### src/rtl/irq_router_pkg.sv
// Shared constants for the irq_router CSR block: register offsets, TYPE/POL encodings
// and bank sizing.
package irq_router_pkg;

    localparam logic [1:0] REG_STATUS = 2'd0;
    localparam logic [1:0] REG_ENABLE = 2'd1;
    localparam logic [1:0] REG_TYPE   = 2'd2;
    localparam logic [1:0] REG_POL    = 2'd3;

    localparam int unsigned REGS_PER_BANK = 4;

    localparam logic TYPE_LEVEL = 1'b0;
    localparam logic TYPE_EDGE  = 1'b1;
    localparam logic POL_HIGH   = 1'b0;
    localparam logic POL_LOW    = 1'b1;

    // Number of 8-channel register banks needed for n channels.
    function automatic int unsigned bank_count(input int unsigned n);
        return (n + 7) / 8;
    endfunction

endpackage

### src/rtl/irq_debounce.sv
// Single-channel input filter: the output follows the input only after the input has
// differed from it for DEBOUNCE_CNT consecutive ce ticks.
module irq_debounce #(
    parameter int unsigned DEBOUNCE_CNT = 3
) (
    input  logic clk,
    input  logic rst,
    input  logic ce,
    input  logic din,
    output logic dout
);

    localparam int unsigned CW = (DEBOUNCE_CNT < 2) ? 1 : $clog2(DEBOUNCE_CNT + 1);
    localparam logic [CW-1:0] LAST = CW'(DEBOUNCE_CNT - 1);

    logic [CW-1:0] cnt_q, cnt_d;
    logic          dout_d;

    always_comb begin
        cnt_d  = cnt_q;
        dout_d = dout;
        if (ce) begin
            if (din != dout) begin
                if (cnt_q == LAST) begin
                    dout_d = din;
                    cnt_d  = '0;
                end else begin
                    cnt_d = cnt_q + CW'(1);
                end
            end else begin
                // Any bounce back to the current output restarts the count.
                cnt_d = '0;
            end
        end
    end

    always_ff @(posedge clk) begin
        if (rst) begin
            cnt_q <= '0;
            dout  <= 1'b0;
        end else begin
            cnt_q <= cnt_d;
            dout  <= dout_d;
        end
    end

endmodule

### src/rtl/irq_router.sv
// CSR-mapped interrupt aggregator with per-channel level/edge type, polarity, enable and
// W1C status. Define IRQ_DEBOUNCE_EN to insert a per-channel debounce filter before POL.
module irq_router
    import irq_router_pkg::*;
#(
    parameter logic [4:0]          BASE_ADDR    = 5'h1c,
    parameter int unsigned         NUM_INTS     = 8,
    parameter logic [NUM_INTS-1:0] DFL_ENABLE   = '0,
    parameter logic [NUM_INTS-1:0] DFL_TYPE     = '1,
    parameter logic [NUM_INTS-1:0] DFL_POL      = '0,
    parameter int unsigned         DEBOUNCE_CNT = 3
) (
    input  logic                clk,
    input  logic                rst,
    input  logic                ce,
    input  logic [4:0]          csr_a,
    input  logic [7:0]          csr_di,
    input  logic                csr_we,
    output logic [7:0]          csr_do,
    input  logic [NUM_INTS-1:0] ints,
    output logic                irq
);

    localparam int unsigned NBANK = bank_count(NUM_INTS);
    localparam int unsigned PW    = NBANK * 8;
    localparam int unsigned NREG  = REGS_PER_BANK * NBANK;

    logic [NUM_INTS-1:0] status_q, status_d;
    logic [NUM_INTS-1:0] enable_q, enable_d;
    logic [NUM_INTS-1:0] type_q, type_d;
    logic [NUM_INTS-1:0] pol_q, pol_d;
    logic [NUM_INTS-1:0] prev_q;
    logic [NUM_INTS-1:0] filt;
    logic [NUM_INTS-1:0] s;
    logic [NUM_INTS-1:0] wsel, wdat, w1c;

    logic [4:0] offset;
    logic       hit;
    logic [2:0] bank;
    logic [1:0] reg_sel;

    logic [PW-1:0] wsel_pad, wdat_pad;
    logic [PW-1:0] status_pad, enable_pad, type_pad, pol_pad;

    // Source conditioning
`ifdef IRQ_DEBOUNCE_EN
    for (genvar i = 0; i < NUM_INTS; i++) begin : g_deb
        irq_debounce #(
            .DEBOUNCE_CNT(DEBOUNCE_CNT)
        ) u_deb (
            .clk (clk),
            .rst (rst),
            .ce  (ce),
            .din (ints[i]),
            .dout(filt[i])
        );
    end
`else
    localparam int unsigned unused_deb_cnt = DEBOUNCE_CNT;
    logic unused_ce;
    assign unused_ce = ce;
    assign filt      = ints;
`endif

    assign s = filt ^ pol_q;

    // Address decode; offset wraps modulo the 5-bit bus like the address itself.
    assign offset  = csr_a - BASE_ADDR;
    assign hit     = (32'(offset) < NREG);
    assign bank    = offset[4:2];
    assign reg_sel = offset[1:0];

    always_comb begin
        wsel_pad = '0;
        wdat_pad = '0;
        for (int b = 0; b < int'(NBANK); b++) begin
            if (csr_we && hit && bank == 3'(b)) begin
                wsel_pad[b*8 +: 8] = 8'hff;
                wdat_pad[b*8 +: 8] = csr_di;
            end
        end
    end

    // Bits at or above NUM_INTS fall off here, so writes to them are ignored.
    assign wsel = wsel_pad[NUM_INTS-1:0];
    assign wdat = wdat_pad[NUM_INTS-1:0];
    assign w1c  = (reg_sel == REG_STATUS) ? (wsel & wdat) : '0;

    always_comb begin
        enable_d = enable_q;
        type_d   = type_q;
        pol_d    = pol_q;
        if (reg_sel == REG_ENABLE) enable_d = (enable_q & ~wsel) | (wdat & wsel);
        if (reg_sel == REG_TYPE)   type_d   = (type_q & ~wsel) | (wdat & wsel);
        if (reg_sel == REG_POL)    pol_d    = (pol_q & ~wsel) | (wdat & wsel);
    end

    // A new edge wins over a same-cycle W1C; level channels just track s.
    always_comb begin
        status_d = '0;
        for (int i = 0; i < int'(NUM_INTS); i++) begin
            if (type_q[i] == TYPE_EDGE) begin
                status_d[i] = (status_q[i] & ~w1c[i]) | (s[i] & ~prev_q[i]);
            end else begin
                status_d[i] = s[i];
            end
        end
    end

    always_ff @(posedge clk) begin
        if (rst) begin
            status_q <= '0;
            enable_q <= DFL_ENABLE;
            type_q   <= DFL_TYPE;
            pol_q    <= DFL_POL;
            prev_q   <= s;
            irq      <= 1'b0;
        end else begin
            status_q <= status_d;
            enable_q <= enable_d;
            type_q   <= type_d;
            pol_q    <= pol_d;
            prev_q   <= s;
            irq      <= |(status_q & enable_q);
        end
    end

    // Read path
    always_comb begin
        status_pad                 = '0;
        enable_pad                 = '0;
        type_pad                   = '0;
        pol_pad                    = '0;
        status_pad[NUM_INTS-1:0]   = status_q;
        enable_pad[NUM_INTS-1:0]   = enable_q;
        type_pad[NUM_INTS-1:0]     = type_q;
        pol_pad[NUM_INTS-1:0]      = pol_q;
    end

    always_comb begin
        csr_do = 8'h00;
        for (int b = 0; b < int'(NBANK); b++) begin
            if (hit && bank == 3'(b)) begin
                unique case (reg_sel)
                    REG_STATUS: csr_do = status_pad[b*8 +: 8];
                    REG_ENABLE: csr_do = enable_pad[b*8 +: 8];
                    REG_TYPE:   csr_do = type_pad[b*8 +: 8];
                    REG_POL:    csr_do = pol_pad[b*8 +: 8];
                    default:    csr_do = 8'h00;
                endcase
            end
        end
    end

endmodule

### config.mk
export PLATFORM = ihp-sg13g2
export DESIGN_NAME = irq_router
export DESIGN_NICKNAME = d
export VERILOG_FILES = /design/src/rtl/irq_router_pkg.sv /design/src/rtl/irq_debounce.sv /design/src/rtl/irq_router.sv
export SDC_FILE = /design/constraint.sdc
export NUM_CORES = 1
export LEC_CHECK = 0
export BUFFER_PORTS_ARGS = -buffer_cell sg13g2_buf_2
export CORE_ASPECT_RATIO = 1.25
export CORE_MARGIN = 20
export CORE_UTILIZATION = 55
export CTS_CLUSTER_SIZE = 8
export DETAILED_ROUTE_END_ITERATION = 8
export PLACE_DENSITY = 0.77
export SLEW_MARGIN = 15
export SYNTH_ARGS = -nofsm -noshare
export SYNTH_HDL_FRONTEND = slang
export SYNTH_SLANG_ARGS = --single-unit
### constraint.sdc
create_clock -name clk -period 1.97 [get_ports clk]
set_input_delay 0.197 -clock clk [delete_from_list [all_inputs] [get_ports clk]]
set_output_delay 0.197 -clock clk [all_outputs]
set_load 0.01 [all_outputs]
==> results.yml, run 1 <==
power_and_ir_drop:
  leakage_nw: 156
  power.density_nw_per_um2: 346
  irDropWorstVdd_uv: 3800
clock_network:
  cts_tree: "built"
  cts_hold_buf: 0
  h-tree-depth: 3
  clockBufferDepth: 2
  cts.repair.resized: 0
  cts_root_buf: "buf_4"
  cts_setup_buffers: 0
  clkTransAtPathRegs_ns: 0.05
  cts_num_sinks: 41
  clk_latency_ns: 0.23
  cts_buffers: 9
sta:
  fin_crit_sh: 0.656
  slew_viol_final: 0
  setup_viol: 0
  slew-limit-headroom: 0.798
  finalSetupTns_ns: 0
  worstMarginPinSlew_ns: 0.506
  finalHoldViolCount: 0
  clock_skew_ns: 0.00514
  fmax_mhz: 774
  drv_fanout: 0
  fin_crit_ns: 1.29
  rsz0062_at_grt: "no"
  setup_ws_ns: 0.679
die:
  nWellTaps: 0
  chipWidth_um: 116
  coreArea_um2: 6880
  die_area_um2: 15700
  die_h_um: 135
  row_count: 24
  initial_utilization: 0.580
  io_pins: 34
status:
  status: "complete, no violations"
grt:
  grt_remaining_overflow: 0
  grt_max_degree: 9
  antenna_found_initial: 0
  grt_pass1_wl_mm: 10.8
  track_usage: 0.0640
  first_global_vias: 1694
critical_path:
  rrSetupSlack_ns: 1.29
  crit_start: "csr_a[4]"
  crit_family: "buffers and inverters"
  cp_max_fo: 8
  arrival_ns: 1.09
  cp-end-kind: "output port"
  crit_required_ns: 1.77
  path_class: "input port to output port"
  r2r_start: "status_pad[4]"
  critical_path.cell_chain: "buf_2 -> nand3_1 -> buf_1 -> buf_1 -> nor2b_1 -> buf_2"
  slowest_stage: "nand3_1"
  cp_num_buf_inv: 4
  max_stage_delay_ns: 0.31
  crit_path_start_kind: "input port"
  reg2reg_depth: 3
  path_depth: 6
  reg2reg_to: "irq"
  crit_end: "csr_do[6]"
yosys:
  yosys.area.top_type: "dfrbpq_1"
  ys_seq_elements: 41
  synth_flop_cell: "dfrbpq_1"
  synth_common_cells: "41 x dfrbpq_1, 25 x nor2b_1, 24 x mux2_1, 16 x or2_1"
  yosysUniqueCellTypes: 24
  ys_warn_count: 1
  synthCells: 204
  ys_seq_area_frac: 0.503
  synth.area.top_cells: "dfrbpq_1 50%, mux2_1 11%, mux4_1 7.6%, nor2b_1 5.7%, or2_1 3.6%"
  netlist_area_um2: 3990
  yosysTopAreaCellShare: 0.503
  syn_area_per_cell_um2: 19.6
  yosysMostFrequentCell: "dfrbpq_1"
place:
  gp_congestion: 0.521
  io_buffers: 32
  pre_cts_ws_ns: 0.529
  dp_cells: 279
  dpl.hpwl_mm: 5.19
finish:
  fillCellCount: 333
  multi_input_area_um2: 1810
  fin_nets: 315
  final_cells: 295
  diodes: 0
  fin_util: 0.689
  drive_gt1_frac: 0.146
  area_delta_synth_final_pct: 18.6
  seq_area_um2: 2010
detailed_routing:
  wl_per_cell_um: 23.2
  drt_iter0_markers: 108
  routed_wl_mm: 6.83
  remaining_drc_errors: 0
  vias_per_cell: 5.45
  drt_first_pass_iters: 5
  via_count: 1608
  detail-route-antenna-nets: 0
job:
  maxCapViolations: 0
worst_hold_path:
  hp-class: "input port to flip-flop"
==> flip-flops by register name, summed over array words and instances, names as in the netlist <==
| signal | cells |
|---|---|
| pol_pad | 8 |
| type_pad | 8 |
| enable_pad | 8 |
| prev_q | 8 |
| irq | 1 |
| status_pad | 8 |
==> worst min-delay path by stage <==
stage               startpoint        end  slack [ns]  cells past startpoint
finish                 ints[6]  prev_q[6]        0.12                      2
global placement    pol_pad[3]  prev_q[3]        0.31                      1
floorplan           pol_pad[0]  prev_q[0]        0.28                      1
CTS                    ints[6]  prev_q[6]        0.11                      2
detailed placement  pol_pad[6]  prev_q[6]        0.30                      1
global route           ints[0]  prev_q[0]        0.10                      2
==> layer usage <==
metal,vias to the layer above,GRT usage,routed length [µm]
Metal1,885,-,-
Metal2,702,0.176,3820
Metal3,21,0.0927,2870
Metal4,0,0,145
Metal5,-,0,0
==> cells in the final DEF (no fill, tap or decap), types with 4 or more instances in the layout <==
cell type  count
a21oi_1        8
a22oi_1        4
buf_1         15
buf_2         32
buf_4          9
dfrbpq_1      41
inv_1         16
mux2_1        24
mux4_1         8
nand2_1        9
nand3b_1       8
nor2_1         8
nor2b_1       25
nor4_1         8
o21ai_1        8
or2_1         16
tiehi         41
xor2_1         8
==> through the flow <==
stage                     hold WS, ns  cell area, µm²  power, mW
final                           0.115            4740       1.64
after detailed placement        0.304            4570       1.27
after global placement          0.306            4570       1.26
after floorplan                 0.278            4280       1.23
after CTS                       0.107            4740       1.65
after global routing            0.103            4740       1.68
==> cell type report <==
cell class	count	area share
inverters	9	0.0103
multi-input cells	141	0.383
flip-flops and latches	41	0.424
clock buffers	9	0.0276
clock inverters	7	0.00804
tie cells	41	0.0628
repair buffers	47	0.0843
==> cells by family after synthesis <==
kind of cell           synth area share
buffers and inverters            0.0409
AND/OR/NAND/NOR                   0.193
flip-flops                        0.503
AO/OA/AOI/OAI                    0.0472
other                           0.00182
multiplexers                      0.185
XOR/XNOR                         0.0291
==> power breakdown <==
group	total (mW)	internal (mW)	switching [mW]
clock network	0.385	0.179	0.206
logic	0.118	0.0600	0.0583
registers	1.14	1.12	0.0112
No activity file was read; power rests on OpenSTA's default activity.
==> run 2: changes to the inputs <==
- CORE_UTILIZATION: 55 -> 51
- PLACE_DENSITY: 0.77 -> 0.75
- clock period: 1.97 -> 1.06 ns (I/O delays scaled with it)
==> run 2 against run 1 <==
Effect of this change: count of clock-buffer cells in the layout unchanged; critical path type is now flip-flop to output port; first-iteration DRC count decreased by 48%; non-clock buffer count increased by 12; clock power is 80% higher; largest power group unchanged; critical endpoint is now csr_do[7].
==> results.yml, run 2 (same netlist as run 1, synthesis figures left out) <==
detailed_routing:
  drt_iter0_markers: 56
  remaining_drc_errors: 0
  via_count: 1601
  routed_wl_mm: 6.61
  vias_per_cell: 5.21
  detail-route-antenna-nets: 0
  drt_first_pass_iters: 4
  wl_per_cell_um: 21.5
finish:
  fillCellCount: 390
  mostFrequentLayoutCells: "41 x dfrbpq_1, 41 x tiehi, 35 x buf_2, 25 x nor2b_1, 24 x mux2_1"
  fin_nets: 327
  final_cell_area_um2: 4880
  diodes: 0
  drive_gt1_frac: 0.160
  area_delta_synth_final_pct: 22.2
  final_cells: 307
status:
  status: "complete, no violations"
power_and_ir_drop:
  intPower_mw: 2.55
  irDropWorstVdd_uv: 4220
  p_seq_frac: 0.695
  p_sw_frac: 0.162
  power.switching_uw: 492
  leakage_nw: 183
  power.density_nw_per_um2: 623
  p_clk_frac: 0.228
  combPwrFrac: 0.077
grt:
  track_usage: 0.0602
  grt_remaining_overflow: 0
  use_metal2: 0.153
  grt_most_used_layer: "Metal2"
  gr-usage-metal4: 0
  use_metal3: 0.0951
  first_global_vias: 1762
  grt_pass1_wl_mm: 10.9
  antenna_found_initial: 0
  grt_max_degree: 9
sta:
  clock_skew_ns: 0.00394
  fin_crit_ns: 0.927
  finalHoldViolCount: 0
  finalSetupTns_ns: 0
  slew-limit-headroom: 0.899
  slew_viol_final: 0
  worstMarginPinSlew_ns: 0.253
  fmax_mhz: 1080
  setup_viol: 0
  fin_crit_sh: 0.875
  rsz0062_at_grt: "no"
  drv_fanout: 0
clock_network:
  cts_tree: "built"
  clk_latency_ns: 0.23
  h-tree-depth: 3
  cts_num_sinks: 41
  clockBufferDepth: 2
  cts_hold_buf: 0
  cts_root_buf: "buf_4"
  clkTransAtPathRegs_ns: 0.05
  cts_buffers: 9
  cts_setup_buffers: 0
  cts.repair.resized: 0
job:
  maxCapViolations: 0
worst_hold_path:
  hp-class: "input port to flip-flop"
  hp-start: "ints[4]"
  hold-path-cell-count: 2
critical_path:
  crit_required_ns: 0.95
  reg2reg_depth: 3
  cp-end-kind: "output port"
  crit_path_start_kind: "flip-flop"
  path_class: "flip-flop to output port"
  r2r_start: "status_pad[5]"
  crit_start: "pol_pad[7]"
  cp_max_fo: 3
  arrival_ns: 0.82
die:
  nWellTaps: 0
  io_pins: 34
  die_h_um: 139
  chipWidth_um: 119
  die_area_um2: 16600
  coreArea_um2: 7440
  initial_utilization: 0.537
  row_count: 25
place:
  io_buffers: 32
  dp_cells: 291
  gp_congestion: 0.491
  dpl_cell_area_um2: 4710
  dpl.hpwl_mm: 5.27
[run 2: cell count changes in the layout (fill, tap and decap cells not counted)]
cell	before	now
buf_8	0	3
buf_1	15	21
buf_2	32	35
[run 2: layer usage]
metal / part of all wire / wire length, µm
Metal5: 0 / 0
Metal3: 0.44 / 2920
Metal4: 0.0035 / 23
Metal2: 0.55 / 3660
[run 2: area by class of cell]
cell class | count | area (µm²) | share of cell area
Multi-Input combinational cell | 141 | 1810 | 0.372
Sequential cell | 41 | 2010 | 0.412
Clock inverter | 7 | 38.1 | 0.00781
Tie cell | 41 | 298 | 0.0610
Inverter | 9 | 49.0 | 0.0100
Clock buffer | 9 | 131 | 0.0268
Timing Repair Buffer | 59 | 541 | 0.111
[run 2: per-stage QoR]
step | hold slack, ns | util | total power [mW] | setup WS (ns)
2_1_floorplan | 0.193 | - | 2.28 | 0.202
3_3_place_gp | 0.261 | 0.633 | 2.37 | 0.0649
3_5_place_dp | 0.263 | 0.633 | 2.37 | 0.0664
4_1_cts | 0.0214 | 0.656 | 3.06 | 0.112
5_1_grt | 0.0147 | 0.656 | 3.14 | 0.0304
6_report | 0.0310 | 0.656 | 3.04 | 0.133
[run 2: power by group through the flow]
stage / sequential, mW / clock [mW] / combinational (mW)
after CTS: 2.11 / 0.714 / 0.233
after floorplan: 2.13 / 0 / 0.155
after detailed placement: 2.14 / 0 / 0.233
final: 2.11 / 0.692 / 0.235
after global placement: 2.14 / 0 / 0.229
after global routing: 2.11 / 0.767 / 0.261
[run 2: worst max-delay path, stage by stage, from the launching register on]
cell	delay (ns)
dfrbpq_1	0.21
mux4_1	0.17
nor2b_1	0.11
buf_2	0.10
[run 2: worst paths after layout]
check	endpoint	slack, ns
worst min register to register	prev_q[2]	0.31
worst max-delay path	csr_do[7]	0.13
worst min-delay path	prev_q[4]	0.03
worst max register to register	irq	0.42
